[src/rtl/round_scheduler.sv]
// Batch sequencer for the number-baseball solver/grader pair: fetches an answer,
// pulses the game reset, waits for correct or the turn limit, reports and totals.
module round_scheduler #(
  parameter int NUM_ROUND  = 1024,
  parameter int ROUND_W    = 10,
  parameter int MAX_CNT    = 200,
  parameter int RST_CYCLES = 2
) (
  input  logic               clk,
  input  logic               reset,
  input  logic               start,
  output logic               ans_req,
  input  logic               ans_valid,
  input  logic [15:0]        ans_data,
  output logic [15:0]        answer,
  output logic               game_rst_n,
  input  logic               correct,
  input  logic [15:0]        cnt,
  output logic               res_valid,
  input  logic               res_ready,
  output logic [ROUND_W-1:0] res_round,
  output logic [15:0]        res_cnt,
  output logic               res_timeout,
  output logic [31:0]        total_cnt,
  output logic [15:0]        num_timeouts,
  output logic               busy,
  output logic               done
);

  localparam int                 RC_W       = (RST_CYCLES > 1) ? $clog2(RST_CYCLES) : 1;
  localparam logic [RC_W-1:0]    RC_LAST    = RC_W'(RST_CYCLES - 1);
  localparam logic [ROUND_W-1:0] LAST_ROUND = ROUND_W'(NUM_ROUND - 1);
  localparam logic [15:0]        CNT_LIMIT  = 16'(MAX_CNT);

  typedef enum logic [2:0] {
    S_IDLE   = 3'd0,
    S_FETCH  = 3'd1,
    S_GRST   = 3'd2,
    S_PLAY   = 3'd3,
    S_REPORT = 3'd4,
    S_DONE   = 3'd5
  } state_t;

  state_t             r_state;
  logic               r_ans_req;
  logic [15:0]        r_answer;
  logic               r_game_rst_n;
  logic               r_res_valid;
  logic [ROUND_W-1:0] r_round;
  logic [15:0]        r_res_cnt;
  logic               r_res_timeout;
  logic [31:0]        r_total_cnt;
  logic [15:0]        r_num_timeouts;
  logic               r_busy;
  logic               r_done;
  logic [RC_W-1:0]    r_rst_cnt;

  function automatic logic [31:0] sat_add32(input logic [31:0] a, input logic [15:0] b);
    logic [32:0] sum;
    sum = {1'b0, a} + {17'd0, b};
    if (sum[32]) begin
      return 32'hFFFF_FFFF;
    end else begin
      return sum[31:0];
    end
  endfunction

  function automatic logic [15:0] sat_inc16(input logic [15:0] a, input logic inc);
    if (inc && (a != 16'hFFFF)) begin
      return a + 16'd1;
    end else begin
      return a;
    end
  endfunction

  // Round sequencing FSM with all outputs registered alongside the state
  always_ff @(posedge clk or negedge reset) begin
    if (!reset) begin
      r_state        <= S_IDLE;
      r_ans_req      <= 1'b0;
      r_answer       <= 16'd0;
      r_game_rst_n   <= 1'b0;
      r_res_valid    <= 1'b0;
      r_round        <= '0;
      r_res_cnt      <= 16'd0;
      r_res_timeout  <= 1'b0;
      r_total_cnt    <= 32'd0;
      r_num_timeouts <= 16'd0;
      r_busy         <= 1'b0;
      r_done         <= 1'b0;
      r_rst_cnt      <= '0;
    end else begin
      case (r_state)
        S_IDLE, S_DONE: begin
          r_game_rst_n <= 1'b0;
          if (start) begin
            r_total_cnt    <= 32'd0;
            r_num_timeouts <= 16'd0;
            r_round        <= '0;
            r_done         <= 1'b0;
            r_busy         <= 1'b1;
            r_ans_req      <= 1'b1;
            r_state        <= S_FETCH;
          end
        end
        // game_rst_n keeps its last value here so the low pulse starts at acceptance
        S_FETCH: begin
          if (ans_valid && r_ans_req) begin
            r_answer     <= ans_data;
            r_rst_cnt    <= '0;
            r_ans_req    <= 1'b0;
            r_game_rst_n <= 1'b0;
            r_state      <= S_GRST;
          end
        end
        S_GRST: begin
          if (r_rst_cnt == RC_LAST) begin
            r_game_rst_n <= 1'b1;
            r_state      <= S_PLAY;
          end else begin
            r_rst_cnt <= r_rst_cnt + RC_W'(1);
          end
        end
        S_PLAY: begin
          if (correct) begin
            r_res_cnt     <= cnt;
            r_res_timeout <= 1'b0;
            r_res_valid   <= 1'b1;
            r_state       <= S_REPORT;
          end else if (cnt >= CNT_LIMIT) begin
            r_res_cnt     <= cnt;
            r_res_timeout <= 1'b1;
            r_res_valid   <= 1'b1;
            r_state       <= S_REPORT;
          end
        end
        // Totals move only when the sink takes the result
        S_REPORT: begin
          if (res_ready) begin
            r_res_valid    <= 1'b0;
            r_total_cnt    <= sat_add32(r_total_cnt, r_res_cnt);
            r_num_timeouts <= sat_inc16(r_num_timeouts, r_res_timeout);
            if (r_round == LAST_ROUND) begin
              r_done       <= 1'b1;
              r_busy       <= 1'b0;
              r_game_rst_n <= 1'b0;
              r_state      <= S_DONE;
            end else begin
              r_round   <= r_round + ROUND_W'(1);
              r_ans_req <= 1'b1;
              r_state   <= S_FETCH;
            end
          end
        end
        default: begin
          r_state <= S_IDLE;
        end
      endcase
    end
  end

  assign ans_req      = r_ans_req;
  assign answer       = r_answer;
  assign game_rst_n   = r_game_rst_n;
  assign res_valid    = r_res_valid;
  assign res_round    = r_round;
  assign res_cnt      = r_res_cnt;
  assign res_timeout  = r_res_timeout;
  assign total_cnt    = r_total_cnt;
  assign num_timeouts = r_num_timeouts;
  assign busy         = r_busy;
  assign done         = r_done;

endmodule

[config.mk]
export PLATFORM = asap7
export DESIGN_NAME = round_scheduler
export DESIGN_NICKNAME = d
export VERILOG_FILES = /design/src/rtl/round_scheduler.sv
export SDC_FILE = /design/constraint.sdc
export NUM_CORES = 1
export LEC_CHECK = 0
export ABC_AREA = 1
export ABC_CLOCK_PERIOD_IN_PS = 690
export BUFFER_PORTS_ARGS = -buffer_cell BUFx2_ASAP7_75t_R
export CORE_ASPECT_RATIO = 1.2
export CORE_MARGIN = 1.2
export CORE_UTILIZATION = 39
export CORNER = TC
export DETAILED_ROUTE_END_ITERATION = 6
export PLACE_DENSITY = 0.57
export RECOVER_POWER = 50
export SYNTH_ARGS = -nofsm -noshare
export SYNTH_HDL_FRONTEND = slang
export SYNTH_SLANG_ARGS = --single-unit
[constraint.sdc]
# times in ps, capacitances in fF
create_clock -name clk -period 690 [get_ports clk]
set_clock_uncertainty 15 [all_clocks]
set_input_delay 138 -clock clk [delete_from_list [all_inputs] [get_ports clk]]
set_output_delay 138 -clock clk [all_outputs]
set_load 10 [all_outputs]
==> impl_metrics.ini, run 1 <==
[run]
cap_violations = 0

[setup_path]
required_ps = 725
rr_endpoint = num_timeouts[4]$_DFFE_PN0P_
worst_setup_path_start_kind = flop
worstSetupStartpoint = r_state[2]$_DFFE_PN0P_
rr_startpoint = r_state[2]$_DFFE_PN0P_
end_kind = flop
crit_arrival_ps = 558
r2r_cells = 10
cp_max_fo = 22
rrSetupSlack_ps = 167
criticalPathCategory = flop to flop
cp-endpoint = num_timeouts[4]$_DFFE_PN0P_

[placed_design]
port_buffers = 133
placed_cell_area_um2 = 129
routabilityCongestion = 0.568
dp_cells = 1241
place_hpwl_um = 2030

[timing]
drv_slew = 0
relSlewSlack_pct = 2.56
finalSetupViolCount = 0
final-hold-violation-count = 0
tightest_slew_ps = 312
fmax_ghz = 1.91
fin_setup_tns_ps = 0
period_needed_ps = 523
rsz0062_at_grt = no
finalCritPeriodShare_pct = 75.8

[layout]
final_cells = 1257
antenna_cells = 0
drive_gt1_share_pct = 24.3
syn_to_final_growth_pct = 15.5
num-fill-cells = 1600
num-nets-final = 1155
fin_area_um2 = 131

[global_routing]
grt_remaining_overflow = 0
grt_max_degree = 65
grt_pass1_vias = 7670
grt_first_pass_wirelength_um = 4010
grt_usage_pct = 8.33

[synthesis]
synth.yosys.seq_area_share_pct = 33.5
synthDistinctLibCells = 39
syn_inst = 890
ys.flop_type = DFFASRHQNx1
async_flop_share_pct = 100
synthMostInstantiatedCell = INVx1
avgSynthCellArea_um2 = 0.127
yosysTopAreaCellShare_pct = 33.5
yosysTopAreaCell = DFFASRHQNx1
synth_area_leaders = DFFASRHQNx1, NOR2x1, OAI21x1, NAND2x1, INVx1
synth_area_um2 = 113
synth_common_cells = INVx1, NOR2x1, DFFASRHQNx1
ys_seq_elements = 100
yosysWarnings = 1

[drt]
wl_per_cell_um = 2.01
drtIter0Drc = 95
vias_per_cell = 6.40
drc = 0
drt-pass1-iter-count = 3
routed_wl_um = 2530
dr_total_vias = 8045
antenna_left = 0

[power_and_ir_drop]
p_seq_share_pct = 25.6
power_density_nw_per_um2 = 7830
switchingPower_mw = 0.569
pwr-share-comb_pct = 64.6
irDropWorstVdd_mv = 2.64
internal-power_mw = 0.454
p_sw_share_pct = 55.6
clkPwrFrac_pct = 9.8
leakage_nw = 96.6

[run_status]
status = completed

[floorplanning]
die_h_um = 21.1
io_pins = 134
rows = 68
dieArea_um2 = 378
core_area_um2 = 285
initial_utilization_pct = 39.8
chipWidth_um = 17.9

[min_path]
hp-class = flop to flop

[cts]
cts.clk_slew.worst_paths_ps = 32
cts_sinks = 100
htreeDepth = 3
cts_buffers = 9
postCtsSetupBuffers = 0
cts_root_buf = BUFx4
ctsResizeCount = 0
clk_latency_ps = 70
hold_buffers = 0
cts.path.max_buffers = 2
cts_tree = built
==> layer usage <==
layer | track usage (%) | wire [µm] | vias up
M7 | 0 | 0 | -
M6 | 0 | 0 | 0
M5 | 2.29 | 102 | 2
M4 | 2.38 | 159 | 94
M3 | 17.7 | 1310 | 310
M2 | 18.0 | 964 | 4496
M1 | - | - | 3143
==> state kept, by name, indices dropped and copies added (netlist names), 3 cells and up <==
signal        cells
total_cnt        32
answer           16
num_timeouts     16
res_cnt          16
res_round        10
r_state           3
==> worst min-delay path by stage <==
stage	depth (start not counted)	endpoint	start
2_1_floorplan	1	busy$_DFFE_PN0P_	busy$_DFFE_PN0P_
3_3_place_gp	1	busy$_DFFE_PN0P_	busy$_DFFE_PN0P_
3_5_place_dp	1	ans_req$_DFFE_PN0P_	ans_req$_DFFE_PN0P_
4_1_cts	1	ans_req$_DFFE_PN0P_	ans_req$_DFFE_PN0P_
5_1_grt	1	busy$_DFFE_PN0P_	busy$_DFFE_PN0P_
6_report	1	ans_req$_DFFE_PN0P_	ans_req$_DFFE_PN0P_
==> cell type report <==
type                    count  area, µm²  share of cell area (%)
multi-input cells         589       64.3                    49.2
flip-flops and latches    100       37.9                    29.0
repair buffers            138       10.1                    7.71
inverters                 178       8.19                    6.27
tie cells                 100       4.37                    3.35
well taps                 136       3.97                    3.03
clock buffers              10       1.09                   0.837
clock inverters             6      0.773                   0.591
==> critical path, cell delays in order, from the launching register on <==
cell and delay (ps):
DFFASRHQNx1 72, INVx1 28, NAND2x1 35, NOR2x1 46, AO221x1 47, BUFx2 63
NOR2x2 42, INVx2 68, NAND2x2 39, INVx2 25, OAI21x1 17
==> power groups by stage <==
stage | combinational [mW] | clock, mW | sequential [mW]
after floorplan | 0.590 | 0 | 0.256
after global placement | 0.665 | 0 | 0.268
after detailed placement | 0.666 | 0 | 0.268
after CTS | 0.668 | 0.102 | 0.263
after global routing | 0.691 | 0.107 | 0.268
final | 0.662 | 0.0998 | 0.262
==> cells by family (layout without fill, tap and decap cells) <==
| group | count (synthesis) | in the layout | synth area share (%) |
|---|---|---|---|
| other | 1 | 100 | 0.0387 |
| buffers and inverters | 200 | 332 | 9.53 |
| and+or+nand+nor | 318 | 318 | 28.0 |
| DFF | 100 | 100 | 33.5 |
| xor gates and xnor gates | 47 | 47 | 6.66 |
| AOI/OAI and AO/OA | 218 | 218 | 21.5 |
| adders and majority gates | 6 | 6 | 0.760 |
==> cells in the final DEF, fill, tap and decap left out, types with 2 or more instances in the layout <==
master | netlist | layout
INVx1 | 163 | 163
BUFx2 | 10 | 137
NOR2x1 | 120 | 121
DFFASRHQNx1 | 100 | 100
TIEHIx1 | 1 | 100
OAI21x1 | 90 | 90
NAND2x1 | 85 | 86
AO21x1 | 51 | 51
AOI21x1 | 49 | 49
XOR2x2 | 37 | 37
AND3x1 | 31 | 31
NAND3x1 | 25 | 25
AND2x2 | 22 | 22
OR3x1 | 12 | 12
OAI22x1 | 12 | 12
INVx2 | 11 | 11
OA21x2 | 11 | 11
XNOR2x2 | 10 | 10
BUFx4 | 0 | 9
NAND2x2 | 7 | 6
MAJx2 | 5 | 5
NAND3x2 | 5 | 5
INVx4 | 2 | 4
NOR2x2 | 5 | 4
INVx5 | 1 | 3
AND4x1 | 2 | 2
==> through the flow <==
step | setup slack (ps) | utilization (%) | power [mW] | hold slack [ps]
after floorplan | 269 | - | 0.845 | 39.9
after detailed placement | 210 | 45.3 | 0.934 | 42.4
final | 167 | 45.9 | 1.02 | 40.7
after global routing | 145 | 45.9 | 1.07 | 42.7
after CTS | 219 | 46.0 | 1.03 | 41.1
after global placement | 213 | 45.3 | 0.933 | 41.8
(Power assumes the default switching activity.)
==> run 2: changes to the inputs <==
--- a/config.mk
+++ b/config.mk
@@ -5,15 +5,15 @@
 export SDC_FILE = /design/constraint.sdc
 export NUM_CORES = 1
 export LEC_CHECK = 0
-export ABC_AREA = 1
-export ABC_CLOCK_PERIOD_IN_PS = 690
+export ABC_AREA = 0
+export ABC_CLOCK_PERIOD_IN_PS = 435
 export BUFFER_PORTS_ARGS = -buffer_cell BUFx2_ASAP7_75t_R
 export CORE_ASPECT_RATIO = 1.2
 export CORE_MARGIN = 1.2
 export CORE_UTILIZATION = 39
 export CORNER = TC
 export DETAILED_ROUTE_END_ITERATION = 6
-export PLACE_DENSITY = 0.57
+export PLACE_DENSITY = 0.6
 export RECOVER_POWER = 50
 export SYNTH_ARGS = -nofsm -noshare
 export SYNTH_HDL_FRONTEND = slang
==> constraint.sdc (replaced) <==
# times in ps, capacitances in fF
create_clock -name clk -period 435 [get_ports clk]
set_clock_uncertainty 15 [all_clocks]
set_input_delay 87 -clock clk [delete_from_list [all_inputs] [get_ports clk]]
set_output_delay 87 -clock clk [all_outputs]
set_load 10 [all_outputs]
==> impl_metrics.ini, run 2 <==
[run_status]
status = completed

[power_and_ir_drop]
power_mw = 1.71
leakage_nw = 88.7
clkPwrFrac_pct = 8.8
switchingPower_mw = 0.874
p_sw_share_pct = 51.0
irDropWorstVdd_mv = 4.64
pwr-share-comb_pct = 67.1
power_density_nw_per_um2 = 15100
p_seq_share_pct = 24.1
internal-power_mw = 0.840

[timing]
fmax_ghz = 2.40
rsz0062_at_grt = no
relSlewSlack_pct = 17.0
period_needed_ps = 417
finalSetupViolCount = 0
tightest_slew_ps = 266
finalCritPeriodShare_pct = 95.8
drv_slew = 0
final-hold-violation-count = 0

[setup_path]
criticalPathCategory = flop to flop
crit_arrival_ps = 454
rrSetupSlack_ps = 18
end_kind = flop
required_ps = 472
worst_setup_path_start_kind = flop
cp_max_fo = 7

[floorplanning]
chipWidth_um = 16.6
die_h_um = 19.4
io_pins = 134
core_area_um2 = 236
dieArea_um2 = 321
initial_utilization_pct = 39.8
rows = 62

[run]
cap_violations = 0

[layout]
final_common_cell = BUFx2
final_util_pct = 48.2
num-nets-final = 991
num-fill-cells = 1339
largest_register_ffs = 32
final_cell_mix = BUFx2, INVx1, DFFASRHQNx1, TIEHIx1, AO21x1
antenna_cells = 0
syn_to_final_growth_pct = 21.2
drive_gt1_share_pct = 35.0

[synthesis]
async_flop_share_pct = 100
ys_seq_elements = 100
ys.flop_type = DFFASRHQNx1
syn_inst = 715
yosysWarnings = 1
synth_common_cells = INVx1, DFFASRHQNx1, AO21x1
synth_compound_area_share_pct = 22.9
yosysTopAreaCellShare_pct = 40.4
synth-xor-area-share_pct = 4.96
synth_area_leaders = DFFASRHQNx1, AO21x1, INVx1, OA21x2, OAI21x1
avgSynthCellArea_um2 = 0.131
synthMostInstantiatedCell = INVx1
synthDistinctLibCells = 39
synth_comb_area_leader = compound AO/OA/AOI/OAI gates
synth.yosys.seq_area_share_pct = 40.4
synth_fa_ha_area_share_pct = 2.59
synth_area_um2 = 93.9
yosysTopAreaCell = DFFASRHQNx1
synth_simple_gate_area_share_pct = 20.3

[drt]
vias_per_cell = 6.69
drc = 0
drt-pass1-iter-count = 4
dr_total_vias = 7220
antenna_left = 0
drtIter0Drc = 184
routed_wl_um = 2120
wl_per_cell_um = 1.96

[cts]
cts.clk_slew.worst_paths_ps = 33
cts.path.max_buffers = 2
htreeDepth = 3
cts_buffers = 9
cts_sinks = 100
clk_latency_ps = 69
hold_buffers = 0
cts_root_buf = BUFx4
cts_tree = built

[global_routing]
grt_first_pass_wirelength_um = 3370
grt_usage_pct = 7.92
grt_remaining_overflow = 0
grt_pass1_vias = 6597
grt_max_degree = 55

[placed_design]
place_hpwl_um = 1620
port_buffers = 133
routabilityCongestion = 0.554

[min_path]
hp-class = input port to flop
==> run 2: changes by cell type after synthesis, sizes merged, moves of 14 or more <==
cell	previous run	this run
NAND3	30	0
INV	178	115
AO32	0	18
OAI21	90	33
OA21	11	43
XOR2	37	13
BUF	22	42
NAND2	92	36
AOI21	49	16
OR2	1	27
OR4	0	14
NOR2	125	36
OR3	12	43
==> run 2: cell type report <==
| type | count | area (µm²) | area share (%) |
|---|---|---|---|
| well taps | 124 | 3.62 | 3.18 |
| flip-flops and latches | 100 | 37.9 | 33.3 |
| repair buffers | 169 | 13.0 | 11.4 |
| tie cells | 100 | 4.37 | 3.85 |
| multi-input cells | 457 | 47.8 | 42.0 |
| inverters | 115 | 5.03 | 4.42 |
| clock inverters | 6 | 1.09 | 0.962 |
| clock buffers | 9 | 0.919 | 0.808 |
==> run 2: layer usage <==
layer	wire length (µm)	track usage, %	vias to the layer above
M1	-	-	2765
M2	847	18.0	4004
M3	1020	15.9	362
M4	161	1.92	89
M5	84	2.71	0
M6	0	0	0
M7	0	0	-
==> run 2: cells by family (layout without fill, tap and decap cells) <==
family | count (synthesis) | after routing
AO/OA/AOI/OAI | 198 | 198
XOR/XNOR | 29 | 29
adder cells (fa/ha/maj) | 18 | 18
buffers and inverters | 157 | 299
flip-flops | 100 | 100
other | 1 | 100
AND/OR/NAND/NOR | 212 | 212
==> run 2: repair_timing <==
action / in CTS / in global routing
hold endpoints to repair: 0 / 0
setup buffers: 0 / 1
endpoints found under the setup margin: 0 / 9
gates resized for setup: 0 / 1
==> run 2: per-stage QoR <==
stage	instances	hold slack, ps	worst slack [ps]	area [µm²]	TNS [ps]
floorplan	814	41.4	-10.4	98.4	-81.2
global placement	1064	43.9	16.6	112	0
detailed placement	1064	44.4	11.6	112	0
CTS	1079	13.8	4.45	114	0
global route	1080	10.4	0.767	114	0
finish	1080	17.1	18.1	114	0
==> run 2: final timing paths <==
| kind | cells past startpoint | to | start |
|---|---|---|---|
| setup / recovery | 12 | total_cnt[26]$_DFFE_PN0P_ | res_cnt[0]$_DFFE_PN0P_ |
| hold / removal | 2 | answer[6]$_DFFE_PN0P_ | ans_data[6] |
| setup reg to reg | 12 | total_cnt[26]$_DFFE_PN0P_ | res_cnt[0]$_DFFE_PN0P_ |
| hold reg to reg | 1 | game_rst_n$_DFFE_PN0P_ | game_rst_n$_DFFE_PN0P_ |
| max in group asynchronous | 2 | total_cnt[10]$_DFFE_PN0P_ | reset |
| min in group asynchronous | 1 | num_timeouts[12]$_DFFE_PN0P_ | reset |
==> run 2: worst max-delay path, stage by stage (launching register included) <==
cell and delay (ps):
DFFASRHQNx1 65, OR2x2 29, FAx1 26, INVx1 16
MAJx2 30, MAJx2 30, OA21x2 26, OA21x2 30
OAI21x1 19, BUFx3 28, AND3x1 34, AND4x1 32
OR3x1 17
==> run 2: power groups by stage <==
stage	Sequential [mW]	Clock [mW]	Combinational, mW
6_report	0.413	0.152	1.15
4_1_cts	0.413	0.156	1.16
3_5_place_dp	0.420	0	1.15
2_1_floorplan	0.396	0	0.995
5_1_grt	0.421	0.163	1.20
3_3_place_gp	0.421	0	1.15
==> run 3: changes to the inputs <==
--- a/config.mk
+++ b/config.mk
@@ -5,7 +5,6 @@
 export SDC_FILE = /design/constraint.sdc
 export NUM_CORES = 1
 export LEC_CHECK = 0
-export ABC_AREA = 0
 export ABC_CLOCK_PERIOD_IN_PS = 435
 export BUFFER_PORTS_ARGS = -buffer_cell BUFx2_ASAP7_75t_R
 export CORE_ASPECT_RATIO = 1.2
@@ -15,6 +14,7 @@
 export DETAILED_ROUTE_END_ITERATION = 6
 export PLACE_DENSITY = 0.6
 export RECOVER_POWER = 50
+export SETUP_SLACK_MARGIN = 50.0
 export SYNTH_ARGS = -nofsm -noshare
 export SYNTH_HDL_FRONTEND = slang
 export SYNTH_SLANG_ARGS = --single-unit
==> impl_metrics.ini, run 3 (synthesized netlist as in run 2, its figures left out) <==
[layout]
syn_to_final_growth_pct = 25.1
final_common_cell = BUFx2
final_cells = 1105
drive_gt1_share_pct = 37.6
antenna_cells = 0
largest_register_ffs = 32
num-fill-cells = 1404
final_cell_mix = BUFx2, INVx1, DFFASRHQNx1, TIEHIx1, AO21x1
num-nets-final = 1015

[cts]
hold_buffers = 0
cts_tree = built
cts.path.max_buffers = 2
cts_sinks = 100
cts_buffers = 9
clk_latency_ps = 69
htreeDepth = 3
cts.clk_slew.worst_paths_ps = 33
cts_root_buf = BUFx4

[placed_design]
dp_cells = 1059
port_buffers = 133
routabilityCongestion = 0.547
place_hpwl_um = 1620

[drt]
routed_wl_um = 2240
wl_m2_um = 857
m4_length_um = 171
antenna_left = 0
vias_per_cell = 6.73
drc = 0
wl_per_cell_um = 2.03
drt-pass1-iter-count = 4
dr_wl_m3_um = 1110
drtIter0Drc = 163
dr_total_vias = 7442

[timing]
finalCritPeriodShare_pct = 94.6
relSlewSlack_pct = -3.41
rsz0062_at_grt = yes
fin_setup_tns_ps = 0
final-hold-violation-count = 0
tightest_slew_ps = 331
finalSetupViolCount = 0
drv_slew = 62
fmax_ghz = 2.43
period_needed_ps = 412

[global_routing]
grt_pass1_vias = 6790
grt_remaining_overflow = 0
grt_first_pass_wirelength_um = 3490
grt_max_degree = 70
grt_usage_pct = 8.29

[setup_path]
crit_arrival_ps = 447
worst_path_largest_cell_delay_ps = 65
end_kind = flop
criticalPathCategory = flop to flop
crit_path_top_delay_cell = DFFASRHQNx1
worst_setup_path_start_kind = flop
cp_cell_sequence = OR2x2, FAx1, INVx1, MAJx2, MAJx2, OA21x2, OA21x2, OAI21x1, BUFx3, AND3x4, AO21x1, AO32x1
worst-path-buf-inv = 2
cp_max_fo = 6
cp_top_family = compound AO/OA/AOI/OAI gates
required_ps = 470

[power_and_ir_drop]
leakage_nw = 95.4
irDropWorstVdd_mv = 5.03
power_density_nw_per_um2 = 15200

[floorplanning]
rows = 62
io_pins = 134
initial_utilization_pct = 39.8
die_h_um = 19.4
dieArea_um2 = 321
chipWidth_um = 16.6
core_area_um2 = 236

[run_status]
violations = max-slew violations
status = finished with violations

[run]
cap_violations = 0

[min_path]
hp-class = input port to flop
==> run 3: per-stage QoR <==
step	power, mW	worst slack, ps	cell area, µm²	utilization [%]	hold slack (ps)
after floorplan	1.40	-10.4	98.8	-	41.4
after global placement	1.57	24.1	112	47.3	44.3
after detailed placement	1.57	19.5	112	47.3	44.6
after CTS	1.77	24.4	116	49.2	8.44
after global routing	1.85	12.9	117	49.8	9.75
final	1.79	23.5	117	49.8	17.1
==> run 3: cell type report <==
type	instances	area (µm²)	share of cell area (%)
tie	100	4.37	3.73
sequential	100	37.9	32.3
timing repair buffer	189	15.0	12.8
clock buffer	10	1.09	0.931
inverter	115	5.06	4.31
tap	124	3.62	3.08
multi-input combinational	461	49.3	42.0
clock inverter	6	1.09	0.931
==> run 3: repair_timing <==
action	4_1_cts	5_1_grt
pin swaps	16	8
cloned	4	1
setup buffers	15	10
gates resized for setup	13	6
setup endpoints to repair	50	50
==> run 3: layer usage <==
metal	vias to the layer above	GRT usage [%]	share of wire (%)
M1	2821	-	-
M4	91	2.02	7.6
M5	0	3.16	4.6
M2	4153	18.4	38
M3	377	16.8	50
M7	-	0	0
M6	0	0	0
==> run 3: report_power, final <==
part           internal (mW)  switching, mW
Clock                 0.0554          0.106
Sequential             0.319         0.0944
Combinational          0.512          0.699
Total                  0.886          0.900
==> run 3: final timing paths <==
check                           depth (start not counted)              startpoint  slack, ps                           end
worst max-delay path                                   12  res_cnt[0]$_DFFE_PN0P_         23     total_cnt[17]$_DFFE_PN0P_
worst min-delay path                                    2            ans_data[13]         17        answer[13]$_DFFE_PN0P_
worst max register to register                         12  res_cnt[0]$_DFFE_PN0P_         23     total_cnt[17]$_DFFE_PN0P_
worst min register to register                          1  game_rst_n$_DFFE_PN0P_         43        game_rst_n$_DFFE_PN0P_
max in group asynchronous                               2                   reset        175      total_cnt[9]$_DFFE_PN0P_
min in group asynchronous                               1                   reset         19  num_timeouts[13]$_DFFE_PN0P_
